### src/rtl/sobel_pkg.sv
// Shared Sobel datapath constants and helpers.
//   PIX_W   : pixel width
//   SUM_W   : width of a weighted three-pixel column/row sum (max 1020)
//   DIFF_W  : width of a signed gradient (range -1020..1020)
//   MAG_MAX : saturation ceiling for the output magnitude
package sobel_pkg;

  localparam int unsigned PIX_W  = 8;
  localparam int unsigned SUM_W  = 10;
  localparam int unsigned DIFF_W = 11;
  localparam logic [PIX_W-1:0] MAG_MAX = 8'd255;

  // a + 2*b + c; the doubling is a left shift, zero-extended to SUM_W
  function automatic logic [SUM_W-1:0] wsum(input logic [PIX_W-1:0] a,
                                            input logic [PIX_W-1:0] b,
                                            input logic [PIX_W-1:0] c);
    return {2'b00, a} + {1'b0, b, 1'b0} + {2'b00, c};
  endfunction

  // |pos - neg| via an 11-bit signed difference
  function automatic logic [SUM_W-1:0] abs_diff(input logic [SUM_W-1:0] pos,
                                                input logic [SUM_W-1:0] neg);
    logic signed [DIFF_W-1:0] d;
    logic signed [DIFF_W-1:0] nd;
    d  = $signed({1'b0, pos}) - $signed({1'b0, neg});
    nd = -d;
    return d[DIFF_W-1] ? nd[SUM_W-1:0] : d[SUM_W-1:0];
  endfunction

endpackage

### src/rtl/sobel_frame_tracker.sv
// Frame position tracker for the Sobel stage.
//   clk, rst  : clock, synchronous active-high reset
//   in_valid  : window strobe; counters advance once per strobe
//   keep      : current strobe lies in row >= 2 (produces an output)
//   sol       : current strobe is the first output pixel of a row
//   eof       : current strobe is the last pixel of the frame
// Outputs are combinational from the counters; they describe the strobe
// presented in the current cycle.
module sobel_frame_tracker #(
  parameter int unsigned WIDTH  = 8,
  parameter int unsigned HEIGHT = 8
) (
  input  logic clk,
  input  logic rst,
  input  logic in_valid,
  output logic keep,
  output logic sol,
  output logic eof
);

  localparam int unsigned COL_W = $clog2(WIDTH);
  localparam int unsigned ROW_W = $clog2(HEIGHT);
  localparam logic [COL_W-1:0] COL_LAST = COL_W'(WIDTH - 3);
  localparam logic [ROW_W-1:0] ROW_LAST = ROW_W'(HEIGHT - 1);

  logic [COL_W-1:0] col_cnt;
  logic [ROW_W-1:0] row_cnt;

  always_ff @(posedge clk) begin
    if (rst) begin
      col_cnt <= '0;
      row_cnt <= '0;
    end else if (in_valid) begin
      if (col_cnt == COL_LAST) begin
        col_cnt <= '0;
        row_cnt <= (row_cnt == ROW_LAST) ? '0 : row_cnt + 1'b1;
      end else begin
        col_cnt <= col_cnt + 1'b1;
      end
    end
  end

  always_comb begin
    keep = (row_cnt >= ROW_W'(2));
    sol  = keep && (col_cnt == '0);
    eof  = (col_cnt == COL_LAST) && (row_cnt == ROW_LAST);
  end

endmodule

### src/rtl/sobel_magnitude.sv
// Three-stage Sobel gradient magnitude with edge threshold.
//   clk, rst   : clock, synchronous active-high reset
//   in_valid   : one 3x3 window per high cycle
//   z1..z9     : window pixels, row-major (z5 centre)
//   thresh     : edge threshold, sampled in the output stage
//   mag        : min(|Gx|+|Gy|, 255)
//   edge_flag  : mag >= thresh (qualified by out_valid)
//   out_valid  : output pixel valid, 3 cycles after its strobe
//   out_sol    : first output pixel of a row
//   out_eof    : last output pixel of the frame
// Windows from the first two image rows are consumed but never emitted.
module sobel_magnitude
  import sobel_pkg::*;
#(
  parameter int unsigned WIDTH  = 8,
  parameter int unsigned HEIGHT = 8
) (
  input  logic             clk,
  input  logic             rst,
  input  logic             in_valid,
  input  logic [PIX_W-1:0] z1,
  input  logic [PIX_W-1:0] z2,
  input  logic [PIX_W-1:0] z3,
  input  logic [PIX_W-1:0] z4,
  input  logic [PIX_W-1:0] z5,
  input  logic [PIX_W-1:0] z6,
  input  logic [PIX_W-1:0] z7,
  input  logic [PIX_W-1:0] z8,
  input  logic [PIX_W-1:0] z9,
  input  logic [PIX_W-1:0] thresh,
  output logic [PIX_W-1:0] mag,
  output logic             edge_flag,
  output logic             out_valid,
  output logic             out_sol,
  output logic             out_eof
);

  logic trk_keep, trk_sol, trk_eof;

  sobel_frame_tracker #(
    .WIDTH (WIDTH),
    .HEIGHT(HEIGHT)
  ) u_tracker (
    .clk     (clk),
    .rst     (rst),
    .in_valid(in_valid),
    .keep    (trk_keep),
    .sol     (trk_sol),
    .eof     (trk_eof)
  );

  // Stage 1: weighted column/row sums and position tags
  logic [SUM_W-1:0] s1_p, s1_n, s1_q, s1_r;
  logic             s1_valid, s1_sol, s1_eof;

  // Stage 2: absolute gradients
  logic [SUM_W-1:0] s2_ax, s2_ay;
  logic             s2_valid, s2_sol, s2_eof;

  // Stage 3 combinational saturation
  logic [SUM_W:0]   mag_sum;
  logic [PIX_W-1:0] mag_next;

  // z5 carries no weight in either kernel
  logic unused_centre;
  assign unused_centre = ^z5;

  always_comb begin
    mag_sum  = {1'b0, s2_ax} + {1'b0, s2_ay};
    mag_next = (mag_sum > (SUM_W+1)'(MAG_MAX)) ? MAG_MAX : mag_sum[PIX_W-1:0];
  end

  always_ff @(posedge clk) begin
    s1_p <= wsum(z3, z6, z9);
    s1_n <= wsum(z1, z4, z7);
    s1_q <= wsum(z7, z8, z9);
    s1_r <= wsum(z1, z2, z3);
    s2_ax <= abs_diff(s1_p, s1_n);
    s2_ay <= abs_diff(s1_q, s1_r);
  end

  always_ff @(posedge clk) begin
    if (rst) begin
      s1_valid  <= 1'b0;
      s1_sol    <= 1'b0;
      s1_eof    <= 1'b0;
      s2_valid  <= 1'b0;
      s2_sol    <= 1'b0;
      s2_eof    <= 1'b0;
      mag       <= '0;
      edge_flag <= 1'b0;
      out_valid <= 1'b0;
      out_sol   <= 1'b0;
      out_eof   <= 1'b0;
    end else begin
      s1_valid  <= in_valid && trk_keep;
      s1_sol    <= in_valid && trk_sol;
      s1_eof    <= in_valid && trk_eof;
      s2_valid  <= s1_valid;
      s2_sol    <= s1_sol;
      s2_eof    <= s1_eof;
      mag       <= mag_next;
      edge_flag <= s2_valid && (mag_next >= thresh);
      out_valid <= s2_valid;
      out_sol   <= s2_sol;
      out_eof   <= s2_eof;
    end
  end

endmodule

### config.mk
export PLATFORM = asap7
export DESIGN_NAME = sobel_magnitude
export DESIGN_NICKNAME = d
export VERILOG_FILES = /design/src/rtl/sobel_pkg.sv /design/src/rtl/sobel_frame_tracker.sv /design/src/rtl/sobel_magnitude.sv
export SDC_FILE = /design/constraint.sdc
export NUM_CORES = 1
export LEC_CHECK = 0
export ABC_AREA = 1
export BUFFER_PORTS_ARGS = -buffer_cell BUFx2_ASAP7_75t_R
export CAP_MARGIN = 20
export CORE_UTILIZATION = 64
export CORNER = WC
export CTS_BUF_LIST = BUFx4_ASAP7_75t_R
export CTS_CLUSTER_DIAMETER = 5
export DETAILED_ROUTE_END_ITERATION = 10
export GPL_TIMING_DRIVEN = 1
export PLACE_DENSITY = 0.95
export SLEW_MARGIN = 25
export SYNTH_ARGS = -nofsm -noshare
export SYNTH_HDL_FRONTEND = slang
export SYNTH_SLANG_ARGS = --single-unit
### constraint.sdc
# times in ps, capacitances in fF
create_clock -name clk -period 1170 [get_ports clk]
set_clock_uncertainty 5 [all_clocks]
set_input_delay 58.5 -clock clk [delete_from_list [all_inputs] [get_ports clk]]
set_output_delay 58.5 -clock clk [all_outputs]
set_load 2 [all_outputs]
==> results of run 1 <==
stage by stage:
stage | worst slack (ps) | instances | cell area, um^2 | power [mW]
floorplan | 490.3 | 619 | 79.67 | 0.4248
global placement | 433.0 | 780 | 87.67 | 0.4445
detailed placement | 419.2 | 780 | 87.67 | 0.4535
CTS | 427.7 | 796 | 89.14 | 0.4865
global route | 397.7 | 798 | 89.29 | 0.5050
finish | 430.2 | 798 | 89.29 | 0.4845
layer usage:
layer	GRT usage	vias to the layer above	part of all wire	wire (um)
M5	0.03415	0	0.045	53
M1	-	1852	-	-
M3	0.2051	228	0.57	660
M2	0.1520	2427	0.31	358
M7	0	-	0	0
M4	0.03180	37	0.080	93
M6	0	0	0	0
worst min-delay path, stage by stage:
cell   delay (ps)
BUFx2          27
FAx1           26
INVx1          13
synthesized netlist by cell type:
library cell and instances:
NOR2x1 36, AND2x2 18, NOR2x2 3, OA211x2 3, OA22x2 1, INVx2 5, INVx1 175, AO22x1 7
AO21x1 6, NAND3x1 9, NAND2x1 42, FAx1 61, OR2x2 8, AOI21x1 16, DFFHQNx1 84, OAI22x1 3
XNOR2x2 23, NAND2x2 1, OR3x1 5, OAI21x1 13, AO221x1 3, OA21x2 23, BUFx6f 2, XOR2x1 3
AOI22x1 3, BUFx2 5, AND3x1 5, MAJx2 3, XNOR2x1 2, XOR2x2 51
power by group through the flow:
stage               registers [mW]  clock network, mW  logic, mW
floorplan                    0.134                  0      0.291
global placement             0.137                  0      0.308
detailed placement           0.138                  0      0.316
CTS                          0.135             0.0352      0.316
global route                 0.136             0.0373      0.331
finish                       0.135             0.0348      0.315
placed cells by master (no fill, tap or decap), drive strengths merged, types with 6 or more instances in the layout:
| master | n |
|---|---|
| NOR2 | 39 |
| BUF | 99 |
| NAND3 | 9 |
| AO21 | 6 |
| AO22 | 7 |
| AOI21 | 16 |
| DFFHQN | 84 |
| OR2 | 8 |
| FA | 61 |
| INV | 185 |
| AND2 | 18 |
| OAI21 | 13 |
| XNOR2 | 25 |
| XOR2 | 54 |
| OA21 | 23 |
| NAND2 | 43 |
cell families after synthesis:
family,share of synthesized area
XOR/XNOR,0.1600
buffers and inverters,0.1080
AO/OA/AOI/OAI,0.1127
flip-flops,0.3075
AND/OR/NAND/NOR,0.1506
adder cells (fa/ha/maj),0.1612
final cells by class:
cell class | count | area, um^2
Timing Repair Buffer | 89 | 6.488
Tap cell | 82 | 2.391
Sequential cell | 84 | 24.49
Clock buffer | 10 | 1.021
Clock inverter | 5 | 0.3791
Inverter | 180 | 7.946
Fill cell | 485 | 33.85
Multi-Input combinational cell | 348 | 46.57
registers in the layout, summed over array words and instances (netlist names), 3 cells and up:
register and cells:
s1_n 10, s1_p 10, s1_q 10, s1_r 10, s2_ax 10, s2_ay 10, mag 8, u_tracker.col_cnt 3
u_tracker.row_cnt 3
worst paths after layout:
path / start / endpoint / slack, ps / cells after the start
setup / recovery: s1_p[0] / s2_ax[9] / 430 / 16
hold / removal: z6[7] / s1_p[8] / 4 / 3
setup reg to reg: s1_p[0] / s2_ax[9] / 430 / 16
hold reg to reg: s1_sol / s2_sol / 62 / 1
==> run_results.csv, run 1 <==
group,metric,value,unit
yosys,synth_area_per_cell,0.1287,um^2
critical_path,crit_chain,"INVx1 > NOR2x1 > FAx1 > INVx1 > FAx1 > NAND2x1 > AOI22x1 > FAx1 > OA21x2 > AO22x1 > NOR2x1 > AO221x1 > OAI21x1 > OA21x2 > NOR2x1 > XOR2x2",
routing,num_vias,4544,
routing,drtIter0Drc,108,
timing,hold_viol,0,
layout,final_layout_size_suffix_gt1_frac,0.3394,
critical_path,cp_num_buf_inv,2,
critical_path,path_class,"reg2reg",
routing,drc,0,
floorplanning,io_pins,95,
clock_network,cts_hold_buffers,1,
timing,fin_crit,739.8,ps
critical_path,cp-start-kind,"register",
floorplanning,initial_core_util,0.6469,
clock_network,cts_root_buffer,"BUFx4",
clock_network,clkSinkCount,84,
yosys,synthCells,619,
yosys,ys.warnings.count,1,
clock_network,clkLatencyLatePin,92,ps
floorplanning,core,123.1,um^2
critical_path,crit_fanout,9,
power_and_ir_drop,p_sw,190.2,uW
yosys,yosys_register_bits,84,
timing,max_slew.worst_pin.slew,128.6,ps
timing,grt_setup_unrepaired,"no",
floorplanning,die_h,13.16,um
clock_network,path_clk_slew,37,ps
yosys,ys_seq_area_frac,0.3075,
critical_path,cp_top_family,"compound AO/OA/AOI/OAI gates",
flow_run,maxCapViolations,0,
clock_network,cts_setup_buffers,0,
critical_path,slowest_delay,91,ps
routing,finalWirelength,1166,um
power_and_ir_drop,switching_share,0.3926,
timing,tns,0,ps
routing,avgViaCountPerCell,5.694,
power_and_ir_drop,p_leak,830.4,nW
timing,finalMaxSlewViolations,0,
placement,place_hpwl,1030,um
timing,timing.fmax,1352,MHz
critical_path,required,1236,ps
layout,fin_util,0.7251,
clock_network,cts_tree,"built",
grt,grt_usage,0.08734,
placement,routabilityCongestion,0.5470,
clock_network,cts_buffer_depth,2,
grt,overflow,0,
power_and_ir_drop,p_clk_frac,0.072,
grt,grt_max_degree,14,
yosys,yosys.area.top_type,"DFFHQNx1",
yosys,netlist_area,79.67,um^2
yosys,synth.net_count,763,
routing,avgRoutedWirePerCell,1.461,um
critical_path,cp.arrival,806,ps
layout,finalNetCount,856,
power_and_ir_drop,p_seq_frac,0.278,
placement,io_buffers,86,
timing,fin_crit_sh,0.6323,
layout,diodes,0,
yosys,synthTopCellsByArea,"DFFHQNx1, FAx1, XOR2x2",
floorplanning,dieArea,173.1,um^2
timing,setup_viol,0,
routing,antenna_left,0,
floorplanning,die_x,13.16,um
yosys,yosys.area.top_type_share,0.3075,
power_and_ir_drop,pwr_density_cell,5426,nW/um^2
min_path,hp-class,"in2reg",
floorplanning,rows,41,
clock_network,numCtsBuffers,9,
clock_network,cts_resized,0,
critical_path,crit_path_top_delay_cell,"DFFHQNx1",
routing,first_pass_iters,4,
yosys,synth_cell_types,30,
critical_path,endpoint_kind,"register",
grt,grt_pass1_wl,2031,um
power_and_ir_drop,ir_drop,0.003364,V
power_and_ir_drop,p_int,293.4,uW
timing,slew_headroom,0.5982,
power_and_ir_drop,p_comb_frac,0.650,
clock_network,htreeDepth,3,
grt,grt_pass1_vias,4934,
status,status,"finished, final reports clean",
layout,area_delta_synth_final,12.08,%
timing,whs,3.904,ps
Note: power is estimated with default switching activity, not from simulation.
==> run 2, diff against run 1 <==
--- a/config.mk
+++ b/config.mk
@@ -5,10 +5,10 @@
 export SDC_FILE = /design/constraint.sdc
 export NUM_CORES = 1
 export LEC_CHECK = 0
-export ABC_AREA = 1
+export ABC_AREA = 0
 export BUFFER_PORTS_ARGS = -buffer_cell BUFx2_ASAP7_75t_R
 export CAP_MARGIN = 20
-export CORE_UTILIZATION = 64
+export CORE_UTILIZATION = 59
 export CORNER = WC
 export CTS_BUF_LIST = BUFx4_ASAP7_75t_R
 export CTS_CLUSTER_DIAMETER = 5
==> constraint.sdc (replaced) <==
# times in ps, capacitances in fF
create_clock -name clk -period 751 [get_ports clk]
set_clock_uncertainty 5 [all_clocks]
set_input_delay 37.55 -clock clk [delete_from_list [all_inputs] [get_ports clk]]
set_output_delay 37.55 -clock clk [all_outputs]
set_load 2 [all_outputs]
==> run 2 against run 1 <==
  * Critical path depth unchanged
  * Register-to-register slack got worse by 420 ps
  * Combinational power is 51% higher
  * Sequential cell count unchanged
  * Clock power rose by 53%
  * Synthesized cell count shrank 5.2%
==> run_results.csv, run 2 <==
group,metric,value,unit
timing,fin_crit_sh,0.9921,
timing,fin_crit,745.1,ps
critical_path,path_class,"reg2reg",
layout,finalNetCount,836,
floorplanning,initial_core_util,0.5987,
floorplanning,die_h,13.45,um
routing,num_vias,4566,
min_path,hp-class,"in2reg",
timing,slew_headroom,0.5485,
power_and_ir_drop,ir_drop,0.002634,V
layout,final_area,88.03,um^2
timing,max_slew.worst_pin.slew,144.5,ps
timing,finalMaxSlewViolations,0,
routing,avgViaCountPerCell,5.854,
power_and_ir_drop,power.total,738.8,uW
critical_path,crit_fanout,4,
yosys,synth_cell_types,29,
floorplanning,die_x,13.45,um
floorplanning,dieArea,180.9,um^2
clock_network,clkSinkCount,84,
status,status,"finished, final reports clean",
timing,timing.fmax,1342,MHz
critical_path,endpoint_kind,"register",
routing,avgRoutedWirePerCell,1.487,um
critical_path,crit_chain,"INVx1 > AND2x2 > FAx1 > INVx1 > FAx1 > MAJx2 > MAJx2 > FAx1 > MAJx2 > MAJx2 > MAJx2 > MAJx2 > OAI21x1 > OA211x2 > AO21x1 > XNOR2x2",
clock_network,cts_root_buffer,"BUFx4",
grt,grt_max_degree,16,
clock_network,numCtsBuffers,9,
floorplanning,rows,42,
yosys,synthTopCellsByArea,"DFFHQNx1, FAx1, XNOR2x2",
placement,place_hpwl,1022,um
timing,setup_viol,0,
yosys,yosys.area.top_type,"DFFHQNx1",
routing,finalWirelength,1160,um
placement,placed_cells,750,
layout,final_cell_mix,"INVx1, BUFx2, DFFHQNx1",
yosys,ys_seq_area_frac,0.3166,
yosys,yosys_register_bits,84,
placement,pre_cts_ws,9.344,ps
yosys,async_reset_ff_frac,0,
clock_network,htreeDepth,3,
clock_network,cts_resized,0,
yosys,synth_common_cells,"INVx1, DFFHQNx1, FAx1, XNOR2x2, MAJx2",
power_and_ir_drop,pwr_density_cell,8392,nW/um^2
yosys,synthCells,587,
clock_network,cts_tree,"built",
yosys,ys.warnings.count,1,
critical_path,required,818,ps
timing,finalWorstSetupSlack,5.949,ps
critical_path,crit_path_top_delay_cell,"DFFHQNx1",
power_and_ir_drop,p_leak,828.6,nW
critical_path,slowest_delay,86,ps
critical_path,cp_num_buf_inv,2,
critical_path,path_common_cell,"MAJx2",
critical_path,cp_top_family,"adder cells",
clock_network,path_clk_slew,35,ps
clock_network,cts_buffer_depth,2,
grt,grt_pass1_vias,4851,
yosys,synthFlopType,"DFFHQNx1",
routing,first_pass_iters,4,
layout,final_common_cell,"INVx1",
timing,grt_setup_unrepaired,"yes",
grt,grt_usage,0.08492,
clock_network,clkLatencyLatePin,91,ps
floorplanning,core,129.2,um^2
flow_run,maxCapViolations,0,
placement,place_area,85.57,um^2
routing,drc,0,
layout,final_cells,780,
grt,overflow,0,
layout,diodes,0,
layout,area_delta_synth_final,13.80,%
yosys,synth_most_common_cell,"INVx1",
critical_path,cp.arrival,812,ps
critical_path,cp-start-kind,"register",
timing,hold_viol,0,
layout,final_layout_size_suffix_gt1_frac,0.3966,
routing,antenna_left,0,
grt,grt_pass1_wl,2012,um
floorplanning,io_pins,95,
yosys,synth.net_count,731,
yosys,yosys.area.top_type_share,0.3166,
placement,routabilityCongestion,0.5497,
yosys,synth_area_per_cell,0.1318,um^2
routing,drtIter0Drc,140,
yosys,netlist_area,77.36,um^2
placement,io_buffers,86,
==> run 2: cell count changes after synthesis, moves of 9 or more <==
cell | before | now
AND3x1 | 5 | 16
XOR2x2 | 51 | 19
XNOR2x2 | 23 | 56
OA21x2 | 23 | 3
MAJx2 | 3 | 33
OAI21x1 | 13 | 4
NOR2x1 | 36 | 18
NAND2x1 | 42 | 14
==> run 2: cell type report <==
type | count | area [um^2]
clock buffers | 11 | 1.123
well taps | 84 | 2.449
inverters | 168 | 7.348
multi-input cells | 325 | 44.79
clock inverters | 4 | 0.2479
flip-flops and latches | 84 | 24.49
fillers | 499 | 41.17
repair buffers | 104 | 7.582
==> run 2: worst paths after layout <==
path	startpoint	endpoint	slack, ps	cells after the start
max	s1_n[0]	s2_ax[9]	6	16
min reg2reg	s1_eof	s2_eof	68	1
min	in_valid	u_tracker.col_cnt[0]	8	4
max reg2reg	s1_n[0]	s2_ax[9]	6	16
==> run 2: metal layers <==
layer	global-route usage	vias up	routed length, um
M2	0.1494	2458	362
M1	-	1843	-
M6	0	0	0
M4	0.03439	33	106
M3	0.1976	232	659
M7	0	-	0
M5	0.02900	0	32
==> run 2: stage by stage <==
step	util	hold WS, ps	TNS (ps)
2_1_floorplan	-	29.04	-3.637
3_3_place_gp	0.6623	66.93	0
3_5_place_dp	0.6623	68.41	0
4_1_cts	0.6796	4.570	0
5_1_grt	0.6813	1.562	-15.45
6_report	0.6813	8.071	0
==> run 2: worst reg2reg max path: stages, from the launching register on <==
cell and delay [ps]:
DFFHQNx1 86, INVx1 18, AND2x2 32, FAx1 34, INVx1 33, FAx1 39, MAJx2 51, MAJx2 47
FAx1 43, MAJx2 50, MAJx2 39, MAJx2 35, MAJx2 44, OAI21x1 26, OA211x2 65, AO21x1 36
XNOR2x2 43
==> run 2: timing repair <==
action / CTS / global route
endpoints found under the hold margin: 28 / 0
hold buffers: 12 / 0
setup buffers: 0 / 3
setup endpoints to repair: 0 / 3
==> run 2: kinds of logic (layout without fill, tap and decap cells) <==
group	Yosys count	count (layout)	share of synthesized area
buffers and inverters	178	287	0.1044
XOR/XNOR	75	75	0.1555
AO/OA/AOI/OAI	56	56	0.08933
AND/OR/NAND/NOR	100	100	0.1172
adder cells (fa/ha/maj)	94	94	0.2169
flip-flops	84	84	0.3166
==> run 2: power by group <==
group / switching, mW / internal (mW)
clock: 0.0314 / 0.0218
combinational: 0.203 / 0.272
sequential: 0.0337 / 0.176
==> run 3, diff against run 2 <==
--- a/config.mk
+++ b/config.mk
@@ -5,7 +5,6 @@
 export SDC_FILE = /design/constraint.sdc
 export NUM_CORES = 1
 export LEC_CHECK = 0
-export ABC_AREA = 0
 export BUFFER_PORTS_ARGS = -buffer_cell BUFx2_ASAP7_75t_R
 export CAP_MARGIN = 20
 export CORE_UTILIZATION = 59
@@ -18,4 +17,7 @@
 export SLEW_MARGIN = 25
 export SYNTH_ARGS = -nofsm -noshare
 export SYNTH_HDL_FRONTEND = slang
+export SYNTH_HIERARCHICAL = 1
+export SYNTH_MINIMUM_KEEP_SIZE = 0
 export SYNTH_SLANG_ARGS = --single-unit
+export TNS_END_PERCENT = 20
==> run 3 against run 2 <==
  * Sequential share of layout area fell by 0.41 points
  * Clock power rose by 5.3%
  * Wire length rose by 8.9%
  * Cell area rose by 1.5%
  * Clock-buffer cell count fell by 2
  * Worst setup slack improved by 2.8 ps
  * First-iteration DRC count fell by 20%
  * Cell count rose by 0.13%
  * Largest power group unchanged
==> run_results.csv, run 3 <==
group,metric,value,unit
layout,multi_input_area,46.45,um^2
critical_path,r2r_cells,17,
critical_path,endpoint_kind,"register",
grt,overflow,0,
power_and_ir_drop,ir_drop,0.002900,V
clock_network,cts_buffer_depth,2,
yosys,synthAdderAreaFrac,0.2056,
yosys,yosys.area.top_type,"DFFHQNx1",
yosys,synth_comb_area_leader,"adder cells",
yosys,yosys.area.top_type_share,0.3097,
layout,final_cell_mix,"INVx1, BUFx2, DFFHQNx1",
yosys,synth_compound_area_frac,0.1189,
timing,fin_crit_sh,0.9884,
timing,timing.fmax,1347,MHz
routing,avgViaCountPerCell,6.145,
routing,num_vias,4799,
yosys,async_reset_ff_frac,0,
layout,area_delta_synth_final,13.00,%
yosys,synth_xor_area_frac,0.1421,
layout,diodes,0,
grt,grt_usage,0.08837,
timing,max_slew.worst_pin.slew,145.6,ps
routing,drtIter0Drc,112,
layout,regArea,24.49,um^2
clock_network,numCtsBuffers,9,
yosys,synthCells,593,
timing,finalMaxSlewViolations,0,
yosys,synth_cell_types,44,
layout,final_common_cell,"INVx1",
routing,first_pass_iters,4,
power_and_ir_drop,pwr_density_cell,8275,nW/um^2
layout,final_layout_size_suffix_gt1_frac,0.4103,
grt,grt_pass1_vias,5101,
status,status,"finished, final reports clean",
layout,finalNetCount,836,
floorplanning,initial_core_util,0.6063,
yosys,synth_most_common_cell,"INVx1",
yosys,synth_area_per_cell,0.1334,um^2
placement,place_area,86.56,um^2
floorplanning,die_h,13.58,um
timing,setup_viol,0,
routing,avgRoutedWirePerCell,1.617,um
timing,hold_viol,0,
grt,grt_pass1_wl,2123,um
yosys,netlist_area,79.08,um^2
yosys,synth_simple_gate_area_frac,0.1191,
min_path,hp-class,"in2reg",
yosys,ys.warnings.count,33,
timing,grt_setup_unrepaired,"yes",
critical_path,required,820,ps
yosys,synthFlopType,"DFFHQNx1",
critical_path,crit_fanout,5,
layout,final_area,89.36,um^2
critical_path,cp.arrival,811,ps
critical_path,path_class,"reg2reg",
clock_network,clkLatencyLatePin,94,ps
floorplanning,die_x,13.58,um
clock_network,htreeDepth,3,
clock_network,path_clk_slew,39,ps
clock_network,clkSinkCount,84,
placement,io_buffers,86,
floorplanning,io_pins,95,
timing,slew_headroom,0.5451,
floorplanning,dieArea,184.3,um^2
placement,routabilityCongestion,0.5435,
timing,fin_crit,742.3,ps
critical_path,cp-start-kind,"register",
routing,antenna_left,0,
power_and_ir_drop,p_leak,843.8,nW
placement,place_hpwl,1055,um
routing,drc,0,
timing,tns,0,ps
yosys,synthTopCellsByArea,"DFFHQNx1, FAx1, INVx1",
yosys,synth_common_cells,"INVx1, DFFHQNx1, FAx1, XNOR2x2, MAJx2",
yosys,yosys_register_bits,84,
flow_run,maxCapViolations,0,
yosys,synth.net_count,737,
floorplanning,rows,42,
clock_network,cts_root_buffer,"BUFx4",
min_path,hold_depth,3,
floorplanning,core,130.4,um^2
grt,grt_max_degree,15,
clock_network,cts_tree,"built",
routing,finalWirelength,1263,um
layout,nFillCells,525,
yosys,ys_seq_area_frac,0.3097,
## run 3: logic make-up after synthesis
group / count (synthesis)
buf+inv: 175
simple gates: 102
fa+ha+maj: 90
flops: 84
compound gates: 72
xor+xnor: 70
## run 3: report_power, final
part / internal [mW] / switching [mW] / leakage, nW / total, mW
clock: 0.0202 / 0.0358 / 23.3 / 0.0560
sequential: 0.176 / 0.0398 / 255 / 0.216
combinational: 0.265 / 0.201 / 566 / 0.467
total: 0.462 / 0.277 / 844 / 0.739
## run 3: final timing paths
path	start	to	slack, ps
min	z6[7]	s1_p[9]	4
min reg2reg	s2_eof	out_eof	63
max	s1_n[0]	s2_ax[2]	9
max reg2reg	s1_n[0]	s2_ax[2]	9
## run 3: worst max-delay path, cell delays in order, from the launching register on
cell      delay (ps)
DFFHQNx1          87
INVx1             18
AND2x2            33
FAx1              31
FAx1              40
INVx1             28
FAx1              35
INVx1             29
FAx1              35
INVx1             34
FAx1              45
MAJx2             50
MAJx2             41
INVx2             13
MAJx2             48
MAJx2             58
AO21x1            41
XOR2x2            50
## run 3: cell type report
class / count / area share
multi-input cells: 335 / 0.5198
flip-flops and latches: 84 / 0.2741
repair buffers: 103 / 0.08419
inverters: 159 / 0.07799
well taps: 84 / 0.02741
clock buffers: 9 / 0.01028
clock inverters: 7 / 0.006200
## run 3: metrics by stage
stage / util / total power [mW] / cells / hold WS, ps / setup slack (ps)
after floorplan: - / 0.6373 / 593 / 25.91 / 43.65
after global placement: 0.6636 / 0.6677 / 748 / 62.97 / 17.48
after detailed placement: 0.6636 / 0.6804 / 748 / 64.52 / 4.922
after CTS: 0.6828 / 0.7343 / 778 / 3.249 / 0.6108
after global routing: 0.6851 / 0.7666 / 781 / 0.1820 / -19.16
final: 0.6851 / 0.7395 / 781 / 4.066 / 8.735
## run 3: per-layer routing
metal / GRT usage / vias up / wire length (um)
M1: - / 1884 / -
M2: 0.1542 / 2605 / 374
M3: 0.2164 / 272 / 738
M4: 0.02791 / 38 / 113
M5: 0.02572 / 0 / 37
M6: 0 / 0 / 0
M7: 0 / - / 0
## run 3: repair_timing
item | 4_1_cts | 5_1_grt
setup buffers | 0 | 2
hold buffers | 14 | 0
endpoints found under the hold margin | 31 | 0
setup endpoints to repair | 0 | 7
resized for setup | 0 | 1
